[config.mk]
export PLATFORM = asap7
export DESIGN_NAME = muldiv_unit_flat
export DESIGN_NICKNAME = d
export VERILOG_FILES = /design/src/rtl/muldiv_pkg.sv /design/src/rtl/muldiv_if.sv /design/src/rtl/muldiv_iter.sv /design/src/rtl/muldiv_unit.sv /design/src/flat_wrapper.sv
export SDC_FILE = /design/constraint.sdc
export NUM_CORES = 1
export LEC_CHECK = 0
export BUFFER_PORTS_ARGS = -buffer_cell BUFx3_ASAP7_75t_R
export CORE_MARGIN = 0.75
export CORE_UTILIZATION = 40
export CORNER = TC
export CTS_CLUSTER_DIAMETER = 25
export CTS_CLUSTER_SIZE = 30
export DETAILED_ROUTE_END_ITERATION = 12
export GPL_TIMING_DRIVEN = 0
export PLACE_DENSITY_LB_ADDON = 0.15
export SLEW_MARGIN = 40
export SYNTH_ARGS = -nofsm -noshare
export SYNTH_HDL_FRONTEND = slang
export SYNTH_SLANG_ARGS = --single-unit
[constraint.sdc]
# times in ps, capacitances in fF
create_clock -name clk -period 1040 [get_ports clk]
set_clock_uncertainty 10 [all_clocks]
set_input_delay 104 -clock clk [delete_from_list [all_inputs] [get_ports clk]]
set_output_delay 104 -clock clk [all_outputs]
set_load 5 [all_outputs]
[src/rtl/muldiv_pkg.sv]
// Shared types and constants for the multiply/divide unit.
package muldiv_pkg;

  typedef enum logic [2:0] {
    OP_NONE  = 3'd0,
    OP_MULT  = 3'd1,
    OP_MULTU = 3'd2,
    OP_DIV   = 3'd3,
    OP_DIVU  = 3'd4,
    OP_MTHI  = 3'd5,
    OP_MTLO  = 3'd6,
    OP_RSVD  = 3'd7
  } op_t;

  typedef enum logic {
    S_IDLE = 1'b0,
    S_RUN  = 1'b1
  } state_t;

  localparam int unsigned ITERS   = 32;
  localparam logic [31:0] DIV0_LO = 32'hFFFF_FFFF;

endpackage

[src/rtl/muldiv_if.sv]
// Request/result bundle between the execute stage and the mul/div unit.
interface muldiv_if
  import muldiv_pkg::*;
#(
  parameter int unsigned WIDTH = 32
) ();

  logic             start;
  op_t              op;
  logic [WIDTH-1:0] a;
  logic [WIDTH-1:0] b;
  logic             busy;
  logic             done;
  logic [WIDTH-1:0] hi;
  logic [WIDTH-1:0] lo;

  modport master (output start, op, a, b, input busy, done, hi, lo);
  modport slave  (input start, op, a, b, output busy, done, hi, lo);

endinterface

[src/rtl/muldiv_iter.sv]
// Unsigned iterative core: shift-add multiply / restoring divide on magnitudes.
module muldiv_iter
  import muldiv_pkg::*;
#(
  parameter int unsigned WIDTH = 32,
  parameter int unsigned ITERS = muldiv_pkg::ITERS
) (
  input  logic               clk,
  input  logic               reset,
  input  logic               load_i,
  input  logic               step_i,
  input  logic               is_div_i,
  input  logic [WIDTH-1:0]   mag_a_i,
  input  logic [WIDTH-1:0]   mag_b_i,
  output logic [2*WIDTH-1:0] result_o,
  output logic               last_o
);

  localparam int unsigned CW = $clog2(ITERS);

  logic [2*WIDTH-1:0] acc_q, acc_d;
  logic [WIDTH-1:0]   opnd_q;
  logic               div_q;
  logic [CW-1:0]      cnt_q;

  logic [WIDTH:0]     sum;
  logic [WIDTH:0]     diff;
  logic [2*WIDTH-1:0] shifted;

  always_comb begin
    acc_d   = acc_q;
    sum     = {1'b0, acc_q[2*WIDTH-1:WIDTH]} + {1'b0, opnd_q};
    shifted = {acc_q[2*WIDTH-2:0], 1'b0};
    // Partial remainder after the shift can reach WIDTH+1 bits; bit WIDTH of diff is the borrow.
    diff    = acc_q[2*WIDTH-1:WIDTH-1] - {1'b0, opnd_q};
    if (div_q) begin
      if (!diff[WIDTH]) acc_d = {diff[WIDTH-1:0], shifted[WIDTH-1:1], 1'b1};
      else              acc_d = shifted;
    end else begin
      if (acc_q[0]) acc_d = {sum, acc_q[WIDTH-1:1]};
      else          acc_d = {1'b0, acc_q[2*WIDTH-1:1]};
    end
  end

  // The result is the value being registered on the final step, so the wrapper can write HI/LO on that edge.
  assign result_o = acc_d;
  assign last_o   = step_i && (cnt_q == CW'(ITERS - 1));

  always_ff @(posedge clk) begin
    if (reset) begin
      acc_q  <= '0;
      opnd_q <= '0;
      div_q  <= 1'b0;
      cnt_q  <= '0;
    end else if (load_i) begin
      acc_q  <= {{WIDTH{1'b0}}, (is_div_i ? mag_a_i : mag_b_i)};
      opnd_q <= is_div_i ? mag_b_i : mag_a_i;
      div_q  <= is_div_i;
      cnt_q  <= '0;
    end else if (step_i) begin
      acc_q  <= acc_d;
      cnt_q  <= last_o ? '0 : cnt_q + 1'b1;
    end
  end

endmodule

[src/rtl/muldiv_unit.sv]
// Multi-cycle multiply/divide unit with HI/LO registers.
// Optional MULDIV_SINGLE_CYCLE_MULT_EN: multiplies complete at the accept edge via '*'.
module muldiv_unit
  import muldiv_pkg::*;
#(
  parameter int unsigned WIDTH = 32,
  parameter int unsigned ITERS = muldiv_pkg::ITERS
) (
  input  logic     clk,
  input  logic     reset,
  muldiv_if.slave  bus
);

  state_t             state_q, state_d;
  logic [WIDTH-1:0]   hi_q, hi_d, lo_q, lo_d;
  logic               done_q, done_d;
  logic               neg_q, rem_neg_q, div_q, div0_q;
  logic [WIDTH-1:0]   a_q;

  logic               is_signed, is_div, a_neg, b_neg, load;
  logic [WIDTH-1:0]   mag_a, mag_b, quo, rem;
  logic [2*WIDTH-1:0] raw, prod;
  logic               last;

`ifdef MULDIV_SINGLE_CYCLE_MULT_EN
  logic [2*WIDTH-1:0] ext_a, ext_b, fast_prod;
  assign ext_a     = {{WIDTH{is_signed & bus.a[WIDTH-1]}}, bus.a};
  assign ext_b     = {{WIDTH{is_signed & bus.b[WIDTH-1]}}, bus.b};
  // Sign-extended operands make the truncated 2W-bit product correct for both signednesses.
  assign fast_prod = ext_a * ext_b;
`endif

  assign is_signed = (bus.op == OP_MULT) || (bus.op == OP_DIV);
  assign is_div    = (bus.op == OP_DIV)  || (bus.op == OP_DIVU);
  assign a_neg     = is_signed && bus.a[WIDTH-1];
  assign b_neg     = is_signed && bus.b[WIDTH-1];
  assign mag_a     = a_neg ? -bus.a : bus.a;
  assign mag_b     = b_neg ? -bus.b : bus.b;

  muldiv_iter #(.WIDTH(WIDTH), .ITERS(ITERS)) u_iter (
    .clk      (clk),
    .reset    (reset),
    .load_i   (load),
    .step_i   (state_q == S_RUN),
    .is_div_i (is_div),
    .mag_a_i  (mag_a),
    .mag_b_i  (mag_b),
    .result_o (raw),
    .last_o   (last)
  );

  assign quo  = neg_q     ? -raw[WIDTH-1:0]       : raw[WIDTH-1:0];
  assign rem  = rem_neg_q ? -raw[2*WIDTH-1:WIDTH] : raw[2*WIDTH-1:WIDTH];
  assign prod = neg_q     ? -raw                  : raw;

  always_comb begin
    state_d = state_q;
    hi_d    = hi_q;
    lo_d    = lo_q;
    done_d  = 1'b0;
    load    = 1'b0;
    case (state_q)
      S_IDLE: begin
        if (bus.start) begin
          case (bus.op)
            OP_MTHI: hi_d = bus.a;
            OP_MTLO: lo_d = bus.a;
            OP_MULT, OP_MULTU: begin
`ifdef MULDIV_SINGLE_CYCLE_MULT_EN
              hi_d   = fast_prod[2*WIDTH-1:WIDTH];
              lo_d   = fast_prod[WIDTH-1:0];
              done_d = 1'b1;
`else
              load    = 1'b1;
              state_d = S_RUN;
`endif
            end
            OP_DIV, OP_DIVU: begin
              load    = 1'b1;
              state_d = S_RUN;
            end
            default: ;
          endcase
        end
      end
      S_RUN: begin
        if (last) begin
          state_d = S_IDLE;
          done_d  = 1'b1;
          if (div_q && div0_q) begin
            hi_d = a_q;
            lo_d = DIV0_LO;
          end else if (div_q) begin
            hi_d = rem;
            lo_d = quo;
          end else begin
            hi_d = prod[2*WIDTH-1:WIDTH];
            lo_d = prod[WIDTH-1:0];
          end
        end
      end
      default: state_d = S_IDLE;
    endcase
  end

  always_ff @(posedge clk) begin
    if (reset) begin
      state_q   <= S_IDLE;
      hi_q      <= '0;
      lo_q      <= '0;
      done_q    <= 1'b0;
      neg_q     <= 1'b0;
      rem_neg_q <= 1'b0;
      div_q     <= 1'b0;
      div0_q    <= 1'b0;
      a_q       <= '0;
    end else begin
      state_q <= state_d;
      hi_q    <= hi_d;
      lo_q    <= lo_d;
      done_q  <= done_d;
      if (load) begin
        neg_q     <= a_neg ^ b_neg;
        rem_neg_q <= a_neg;
        div_q     <= is_div;
        div0_q    <= (bus.b == '0);
        a_q       <= bus.a;
      end
    end
  end

  assign bus.busy = (state_q == S_RUN);
  assign bus.done = done_q;
  assign bus.hi   = hi_q;
  assign bus.lo   = lo_q;

endmodule
[src/flat_wrapper.sv]
// flat-port wrapper written by rule: the top's interface ports become plain ports
module muldiv_unit_flat import muldiv_pkg::*;
#(
  parameter int unsigned WIDTH = 32,
  parameter int unsigned ITERS = muldiv_pkg::ITERS
)
  (clk, reset, bus_start, bus_op, bus_a, bus_b, bus_busy, bus_done, bus_hi, bus_lo);
  muldiv_if #(.WIDTH(WIDTH)) bus_i ();
  input  logic clk;
  input  logic reset;
  input wire logic [$bits(bus_i.start)-1:0] bus_start;
  input wire logic [$bits(bus_i.op)-1:0] bus_op;
  input wire logic [$bits(bus_i.a)-1:0] bus_a;
  input wire logic [$bits(bus_i.b)-1:0] bus_b;
  output wire logic [$bits(bus_i.busy)-1:0] bus_busy;
  output wire logic [$bits(bus_i.done)-1:0] bus_done;
  output wire logic [$bits(bus_i.hi)-1:0] bus_hi;
  output wire logic [$bits(bus_i.lo)-1:0] bus_lo;
  assign bus_i.start = bus_start;
  assign bus_i.op = bus_op;
  assign bus_i.a = bus_a;
  assign bus_i.b = bus_b;
  assign bus_busy = bus_i.busy;
  assign bus_done = bus_i.done;
  assign bus_hi = bus_i.hi;
  assign bus_lo = bus_i.lo;
  muldiv_unit #(.WIDTH(WIDTH), .ITERS(ITERS)) u_core (.clk(clk), .reset(reset), .bus(bus_i));
endmodule
## After elaboration in Yosys (flattened, before gate mapping)

Cells that the tools add are included.

| storage, ports and cells | value |
|---|---|
| word-level logic and storage cells | 78 |
| register bits | 203 |
| input port bits | 70 |
| output and inout bits | 66 |

| operators by class | value |
|---|---|
| bitwise operators | 2 |
| equality and inequality tests | 11 |
| reduce and logical (&&, ||, !) cells | 13 |
| add/subtract/negate cells | 8 |
| mux-type cells | 31 |

Operators with widths:

| cell | count |
|---|---|
| $mux W32 | 18 |
| $mux W64 | 4 |
| $neg A32 Y32 | 4 |
| $pmux W32 S2 | 2 |
| $neg A64 Y64 | 1 |
| $add A32 B32 Y33 | 1 |
| $sub A33 B32 Y33 | 1 |
| $logic_not A32 Y1 | 1 |
| $eq A3 B3 Y1 const B | 3 |
| $ne A2 B2 Y1 const B | 4 |
| $eq A3 B2 Y1 const B | 2 |
| $reduce_and A3 Y1 | 2 |
| $add A5 B1 Y5 const B | 1 |
| $eq A5 B5 Y1 const B | 1 |
| $mux W1 | 5 |
| $mux W5 | 1 |
| $logic_and A1 B1 Y1 | 4 |
| $reduce_or A2 Y1 | 2 |
| $reduce_or A4 Y1 | 1 |
| $eq A3 B1 Y1 const B | 1 |
| $logic_or A1 B1 Y1 | 2 |
| $pmux W1 S2 | 1 |
| $reduce_bool A2 Y1 | 1 |
| $not A1 Y1 | 1 |
| $xor A1 B1 Y1 | 1 |

## Depth between registers and ports, before layout

Gate-level depths: netlist of run 1.

| depth | value |
|---|---|
| depth in word-level cells | 9 |
| gate-level depth with buffers | 21 |
| gate-level depth less buffers | 16 |

## Cells and area by module

Synthesis of run 1 repeated with hierarchy kept, for this count alone.

| second synthesis, totals | value |
|---|---|
| cells, all modules | 2748 |
| area total of the unflattened synthesis | 318.106 sq um |

Modules (own cells, without submodules):

| module | area each (sq um) | seq. area each (sq um) | times used | cells each |
|---|---|---|---|---|
| muldiv_iter | 188.636 | 29.743 | 1 | 1642 |
| muldiv_unit | 129.470 | 29.743 | 1 | 1106 |

## Least setup slack after synthesis of run 1

No wires, ideal clock.

| path | value |
|---|---|
| kind | register to register |
| start | register u_core.u_iter.opnd_q[0] |
| end | register u_core.hi_q[31], in the netlist u_core.bus.hi[31] |
| clock period less this slack | 705.2 ps |
| path buffers | 4 |
| slack | 334.8 ps |
| stages on the path, launching flop included | 21 |
| library setup time | 6.8 ps |
| required time | 1023.2 ps |
| arrival time | 688.5 ps |
| cell sequence | DFFHQNx1 > BUFx2 > INVx1 > AND2x2 > FAx1 > MAJx2 > OA21x2 > OA21x2 > OA31x2 > BUFx6f > OR4x1 > BUFx6f > AO211x2 > OA211x2 > BUFx2 > OR4x1 > OR5x1 > OR5x1 > OA211x2 > OA21x2 > OA211x2 |

| on the way | value |
|---|---|
| longest elaborated chain between the ends | 9 |
| elaborated cells between the ends (all ways) | 13 |
| those cells by class | add/sub (4); mux (9) |

Ends and longest elaborated chain:

| item | line | RTL |
|---|---|---|
| from (decl) | muldiv_iter.sv:22 | `logic [WIDTH-1:0] opnd_q;` |
| from (signal assigned) | muldiv_iter.sv:57 | `opnd_q <= is_div_i ? mag_b_i : mag_a_i;` |
| $sub A33 B32 Y33 or $add A32 B32 Y33 (tied branches) | muldiv_iter.sv:35, muldiv_iter.sv:32 |  |
| $mux W64, on equally long branches | muldiv_iter.sv:37, muldiv_iter.sv:40 |  |
| $mux W64 (*) | muldiv_iter.sv:36 | `if (div_q) begin` |
| $neg A64 Y64 or $neg A32 Y32 (tied branches) | muldiv_unit.sv:54, muldiv_unit.sv:53 |  |
| $mux W64 or $mux W32 (tied branches) | muldiv_unit.sv:54, muldiv_unit.sv:53 |  |
| $mux W32 (*) | muldiv_unit.sv:93 | `end else if (div_q) begin` |
| $mux W32 (*) | muldiv_unit.sv:90 | `if (div_q && div0_q) begin` |
| $mux W32 (*) | muldiv_unit.sv:87 | `if (last) begin` |
| $pmux W32 S2 (*) | muldiv_unit.sv:62 | `case (state_q)` |
| to (signal assigned) | muldiv_unit.sv:119 | `hi_q <= hi_d;` |
| to (decl) | muldiv_unit.sv:15 | `logic [WIDTH-1:0] hi_q, hi_d, lo_q, lo_d;` |

Mark *: on every way between the ends. The rest lies on a longest branch, timed or not. The select of a mux whose other input is x is not followed.
A chain may end at the register's enable or synchronous reset.

## Final worst setup path of run 1

| path | value |
|---|---|
| start | register u_core.u_iter.opnd_q[0] |
| end | register u_core.hi_q[22], in the netlist u_core.bus.hi[22] |

The elaborated chain is that of the path after synthesis.

==> results of run 1 <==
-- through the flow --
step / power (W) / instances / area [um2] / util, % / setup WS, ps
6_report: 0.000952 / 3045 / 339 / 43.4 / 234
5_1_grt: 0.000970 / 3045 / 339 / 43.4 / 225
4_1_cts: 0.000942 / 3045 / 339 / 43.4 / 253
3_5_place_dp: 0.000804 / 3033 / 336 / 43.0 / 263
3_3_place_gp: 0.000802 / 3033 / 336 / 43.0 / 263
2_1_floorplan: 0.000708 / 2642 / 316 / - / 335
-- kinds of logic (layout without fill, tap and decap cells) --
group	after synthesis	in the layout
buffers and inverters	403	548
xor gates and xnor gates	235	235
adders and majority gates	33	33
DFF	203	203
AOI/OAI and AO/OA	840	840
and+or+nand+nor	928	928
-- worst paths after layout --
| kind | endpoint | slack, ps | startpoint |
|---|---|---|---|
| setup / recovery | u_core.bus.hi[22]$_SDFFE_PP0P_ | 234 | u_core.u_iter.opnd_q[0]$_SDFFE_PP0P_ |
| hold / removal | u_core.a_q[27]$_SDFFE_PP0P_ | 45 | bus_a[27] |
| setup reg to reg | u_core.bus.hi[22]$_SDFFE_PP0P_ | 234 | u_core.u_iter.opnd_q[0]$_SDFFE_PP0P_ |
| hold reg to reg | u_core.bus.hi[12]$_SDFFE_PP0P_ | 48 | u_core.bus.hi[12]$_SDFFE_PP0P_ |
-- cell type report --
class / count / area share [%]
Buffer: 212 / 4.85
Clock inverter: 1 / 0.0344
Inverter: 191 / 2.48
Sequential cell: 203 / 17.5
Multi-Input combinational cell: 2036 / 68.6
Tap cell: 258 / 2.22
Timing Repair Buffer: 133 / 3.43
Clock buffer: 11 / 0.912
-- per-layer routing --
| metal | vias up | share of wire (%) |
|---|---|---|
| M7 | - | 0 |
| M3 | 2352 | 49 |
| M1 | 9754 | - |
| M2 | 16000 | 36 |
| M6 | 0 | 0.0086 |
| M5 | 4 | 3.1 |
| M4 | 241 | 12 |
-- state kept, by name, summed over array words and instances (netlist names) --
| name | flops |
|---|---|
| u_core.bus.lo | 32 |
| u_core.div0_q | 1 |
| u_core.a_q | 32 |
| u_core.u_iter.cnt_q | 5 |
| u_core.neg_q | 1 |
| u_core.u_iter.acc_q | 64 |
| u_core.div_q | 1 |
| u_core.bus.done | 1 |
| u_core.rem_neg_q | 1 |
| u_core.bus.busy | 1 |
| u_core.bus.hi | 32 |
| u_core.u_iter.opnd_q | 32 |
-- worst reg2reg max path, stage by stage, from the launching register on --
cell      delay (ps)
DFFHQNx1          52
BUFx2             32
INVx1             23
AND2x2            28
FAx1              33
MAJx2             36
OA21x2            36
OA21x2            39
OA31x2            37
BUFx6f            25
OA31x2            30
BUFx2             35
OA21x2            50
AOI221x1          60
OR2x2             53
OR5x1             62
OR4x1             52
OR5x1             49
AND5x1            28
AO22x1            28
-- power groups by stage --
stage          clock network, W  registers [W]  logic [W]
3_5_place_dp                  0       0.000275   0.000529
6_report               0.000146       0.000266   0.000540
3_3_place_gp                  0       0.000275   0.000527
4_1_cts                0.000145       0.000266   0.000531
2_1_floorplan                 0       0.000273   0.000435
5_1_grt                0.000151       0.000267   0.000552
-- cells in the final DEF (no fill, tap or decap), drive strengths merged, types with 31 or more instances in the layout --
cell | synthesis | routed
AND2 | 210 | 210
AND3 | 74 | 74
AND4 | 62 | 62
AO21 | 186 | 186
AO221 | 57 | 57
AOI21 | 40 | 40
AOI211 | 64 | 64
BUF | 212 | 356
DFFHQN | 203 | 203
INV | 191 | 192
MAJ | 31 | 31
NAND2 | 218 | 218
NOR2 | 82 | 82
OA21 | 119 | 119
OA211 | 174 | 174
OAI21 | 56 | 56
OR2 | 85 | 85
OR3 | 97 | 97
OR4 | 42 | 42
XNOR2 | 175 | 175
XOR2 | 60 | 60
==> flow_metrics.tcl, run 1 <==
set metrics [dict create \
    outcome "complete, no violations" \
    ff_latch_area_um2 59.2 \
    yosysUniqueCellTypes 46 \
    drive_above_1_share_pct 46.3 \
    ctsHtreeMaxLevel 1 \
    multiInputGateArea_um2 232 \
    gp_congestion 0.646 \
    yosysWarnings 1 \
    routed_wirelength_mm 11.6 \
    fillers 4109 \
    grtUsageTotal_pct 15.4 \
    synthTopCellsByArea "DFFHQNx1 19%, XNOR2x2 8.6%, OA211x2 6.4%" \
    drc_errors 0 \
    grt_max_degree 31 \
    slew_violations 0 \
    peakVddDrop_mv 1.37 \
    hold_path_class "in2reg" \
    start_kind "flop" \
    hold_viol 0 \
    ant_nets 0 \
    antenna_cells 0 \
    root_buffer "BUFx8" \
    avgSynthCellArea_um2 0.120 \
    io_buffers 133 \
    dp.final_hpwl_mm 9.46 \
    vias_per_cell 9.30 \
    critPathSlowestCell "OR5x1" \
    cts_tree "built" \
    syn_inst 2642 \
    synth_nets 2714 \
    required_ps 1105 \
    synth-simple-area-share_pct 27.1 \
    setup_violations 0 \
    p_seq_share_pct 27.9 \
    yosysSeqAreaShare_pct 18.7 \
    cpMostUsedCell "OA21x2" \
    yosys.area_share.adder_pct 1.41 \
    synthXorXnorAreaFrac_pct 11.9 \
    internal-power_w 0.000558 \
    m2_usage_pct 35.4 \
    io_pins 136 \
    worstSkewPairLatency_ps 84 \
    finalWorstPathRequiredPeriod_ps 806 \
    hold_path_depth 2 \
    grtUsagem4_pct 3.78 \
    wl_m4_mm 1.35 \
    wl_m3_mm 5.70 \
    vias 28300 \
    tightest_slew_ps 130 \
    synth_compound_area_share_pct 33.0 \
    ys_async_sr_fraction_pct 0 \
    crit_chain "BUFx2 -> INVx1 -> AND2x2 -> FAx1 -> MAJx2 -> OA21x2 -> OA21x2 -> OA31x2 -> BUFx6f -> OA31x2 -> BUFx2 -> OA21x2 -> AOI221x1 -> OR2x2 -> OR5x1 -> OR4x1 -> OR5x1 -> AND5x1 -> AO22x1" \
    synth_comb_area_leader "compound AO/OA/AOI/OAI gates" \
    cp_max_fo 10 \
    clk_pin_slew_ps 25 \
    syn_area_um2 316 \
    p_sw_share_pct 41.3 \
    critPathBufInv 4 \
    pwr-share-comb_pct 56.8 \
    max_slew_margin_pct 59.3 \
    netlist_top_cells_count "218 x NAND2x1, 210 x AND2x2, 203 x DFFHQNx1" \
    ctsHoldBuffers 0 \
    grt_busiest_layer "M2" \
    fin_hold_ws_ps 45.0 \
    switchingPower_w 0.000394 \
    cp_top_family "compound AO/OA/AOI/OAI gates" \
    worstSetupPathType "reg2reg" \
    post-route-period-util_pct 77.5 \
    p_per_area_nw_per_um2 2810 \
    die_w_um 29.6 \
    reg2reg_depth 19 \
    arrival_ps 871 \
    rsz0062_at_grt "no" \
    synth.top_cell.area_share_pct 18.7 \
    die_area_um2 878 \
    grt_pass1_wl_mm 16.0 \
    ys_ff_latch 203 \
    detail_route.iter0.violations 765 \
    area_delta_synth_final_pct 7.07 \
    start_util_pct 40.5 \
    synth.most_common_cell "NAND2x1" \
    cts.sinks 203 \
    fp.dieH_um 29.6 \
    tns_ps 0 \
    synthFlopType "DFFHQNx1" \
    clock_power_share_pct 15.3 \
    wirelength_m2_mm 4.23 \
    max_stage_delay_ps 62 \
    grt_pass1_vias 23700 \
    synth_top_area_cell "DFFHQNx1" \
    drtPass1Iterations 5 \
    coreArea_um2 781 \
    grt_use_m3_pct 32.3 \
    cts_setup_buffers 0 \
    end_kind "flop" \
    final_nets 2859 \
    clock_path_buffers 3 \
    fmax_mhz 1240 \
    leakage_nw 315 \
    maxCapViolations 0 \
    cts_buffers 10 \
    rows 103 \
    wl_per_cell_um 3.82 \
    grt_overflow 0 \
    cp_num_cells 19 \
    cts_resized 0 \
]
Power figures use the tool's default switching activity.
==> run 2: changes to the inputs <==
==> constraint.sdc (replaced) <==
# times in ps, capacitances in fF
create_clock -name clk -period 751 [get_ports clk]
set_clock_uncertainty 10 [all_clocks]
set_input_delay 75.1 -clock clk [delete_from_list [all_inputs] [get_ports clk]]
set_output_delay 75.1 -clock clk [all_outputs]
set_load 5 [all_outputs]
==> run 2 against run 1 <==
Global-route usage hardly changed; largest power group unchanged; critical path type unchanged; non-clock buffer count is 6 higher; fmax is 8.4% higher; highest routed layer unchanged; sequential power is 38% higher.
==> flow_metrics.tcl, run 2 (synthesis gave the netlist of run 1 again) <==
set metrics [dict create \
    outcome "complete, no violations" \
    crit_chain "BUFx3 -> INVx2 -> AND2x2 -> FAx1 -> MAJx2 -> OA21x2 -> OA21x2 -> OA31x2 -> BUFx6f -> OR4x1 -> BUFx6f -> BUFx4f -> AO31x2 -> BUFx3 -> AND3x2 -> AND4x2 -> AOI21x1 -> OR5x1 -> AO22x1 -> XNOR2x2 -> OAI22x1" \
    die_w_um 29.6 \
    drtPass1Iterations 5 \
    grtUsageTotal_pct 15.4 \
    setup_violations 0 \
    start_util_pct 40.5 \
    cts_buffers 10 \
    gp_congestion 0.646 \
    layout_commonest_cell "NAND2x1" \
    peakVddDrop_mv 1.89 \
    max_slew_margin_pct 60.2 \
    r2r-start "u_core.u_iter.opnd_q[0]$_SDFFE_PP0P_" \
    grt_overflow 0 \
    ctsHtreeMaxLevel 1 \
    tightest_slew_ps 127 \
    startpoint "u_core.u_iter.opnd_q[0]$_SDFFE_PP0P_" \
    largest_register_ffs 64 \
    grt_max_degree 31 \
    p_total_w 0.00132 \
    final_cell_mix "217 x NAND2x1, 210 x AND2x2, 203 x DFFHQNx1, 186 x AO21x1, 185 x INVx1" \
    fin_area_um2 340 \
    fmax_mhz 1340 \
    fp.dieH_um 29.6 \
    r2r_slack_ps 7 \
    rsz0062_at_grt "no" \
    maxCapViolations 0 \
    worstSetupPathType "reg2reg" \
    largest-register "u_core.u_iter.acc_q" \
    root_buffer "BUFx8" \
    dp.final_hpwl_mm 9.46 \
    tns_ps 0 \
    stdcell_count 3051 \
    cp_top_family "compound AO/OA/AOI/OAI gates" \
    critPathSlowestCell "AND4x2" \
    worstSkewPairLatency_ps 83 \
    hold_path_class "in2reg" \
    slew_violations 0 \
    wl_per_cell_um 3.82 \
    end_kind "flop" \
    antenna_cells 0 \
    reg2reg_depth 21 \
    cp_max_fo 10 \
    routed_wirelength_mm 11.7 \
    clk_pin_slew_ps 26 \
    grt_pass1_vias 23700 \
    drc_errors 0 \
    grt_pass1_wl_mm 16.0 \
    critPathBufInv 6 \
    cts_tree "built" \
    leakage_nw 316 \
    cts.sinks 203 \
    place_area_um2 336 \
    post-route-period-util_pct 99.1 \
    finalWorstPathRequiredPeriod_ps 744 \
    required_ps 808 \
    arrival_ps 801 \
    start_kind "flop" \
    detail_route.iter0.violations 851 \
    ant_nets 0 \
    hold_viol 0 \
    fillers 4116 \
    io_pins 136 \
    drive_above_1_share_pct 46.7 \
    io_buffers 133 \
    endpoint "u_core.bus.hi[20]$_SDFFE_PP0P_" \
    die_area_um2 878 \
    r2r_end "u_core.bus.hi[20]$_SDFFE_PP0P_" \
    area_delta_synth_final_pct 7.32 \
    p_per_area_nw_per_um2 3900 \
    clock_path_buffers 3 \
    ctsHoldBuffers 0 \
    vias_per_cell 9.29 \
    cp_num_cells 21 \
    dpl.cell_count 3033 \
    max_stage_delay_ps 54 \
    vias 28300 \
    coreArea_um2 781 \
    final_nets 2865 \
    rows 103 \
]
[run 2: metal layers]
metal | wire length, um | track usage (%) | share of wire (%)
M2 | 4250 | 35.4 | 36
M4 | 1330 | 3.85 | 11
M3 | 5730 | 32.4 | 49
M7 | 0 | 0 | 0
M6 | 9 | 0 | 0.077
M5 | 338 | 2.74 | 2.9
[run 2: worst min-delay path by stage]
stage,from,to,slack [ps],cells past startpoint
finish,bus_a[27],u_core.a_q[27]$_SDFFE_PP0P_,16,2
global route,bus_a[27],u_core.a_q[27]$_SDFFE_PP0P_,12,2
CTS,bus_a[12],u_core.a_q[12]$_SDFFE_PP0P_,15,2
detailed placement,u_core.bus.lo[28]$_SDFFE_PP0P_,u_core.bus.lo[28]$_SDFFE_PP0P_,48,1
global placement,u_core.bus.hi[7]$_SDFFE_PP0P_,u_core.bus.hi[7]$_SDFFE_PP0P_,49,1
floorplan,u_core.bus.hi[11]$_SDFFE_PP0P_,u_core.bus.hi[11]$_SDFFE_PP0P_,46,1
[run 2: where the power goes]
| part | internal (W) | switching [W] |
|---|---|---|
| sequential | 0.000352 | 0.0000169 |
| combinational | 0.000336 | 0.000417 |
| clock | 0.0000888 | 0.000113 |
[run 2: cell type report]
type | instances | area [um2] | share of cell area, %
Timing Repair Buffer | 140 | 12.2 | 3.61
Multi-Input combinational cell | 2036 | 233 | 68.5
Tap cell | 258 | 7.52 | 2.22
Inverter | 191 | 8.44 | 2.49
Clock inverter | 1 | 0.117 | 0.0344
Clock buffer | 11 | 3.09 | 0.910
Sequential cell | 203 | 59.2 | 17.4
Buffer | 211 | 16.4 | 4.83
[run 2: stage by stage]
step / setup WS [ps] / util [%] / hold slack [ps]
2_1_floorplan: 45.7 / - / 46.3
5_1_grt: 1.43 / 43.5 / 11.9
6_report: 6.87 / 43.5 / 15.9
3_3_place_gp: -26.3 / 43.0 / 48.6
3_5_place_dp: -26.3 / 43.0 / 48.1
4_1_cts: 0.744 / 43.4 / 15.1
[run 2: repair_timing]
action	4_1_cts	5_1_grt
setup buffers	4	3
gates resized for setup	4	7
setup endpoints to repair	11	19
pin swaps	4	5
[run 2: worst register-to-register path: cells and delay by family, from the launching register on]
family                   cells  stage delay [ps]
AND/OR/NAND/NOR              5              201
XOR/XNOR                     1               31
flip-flops                   1               53
AO/OA/AOI/OAI                7              211
adder cells (fa/ha/maj)      2               69
buffers and inverters        6              153
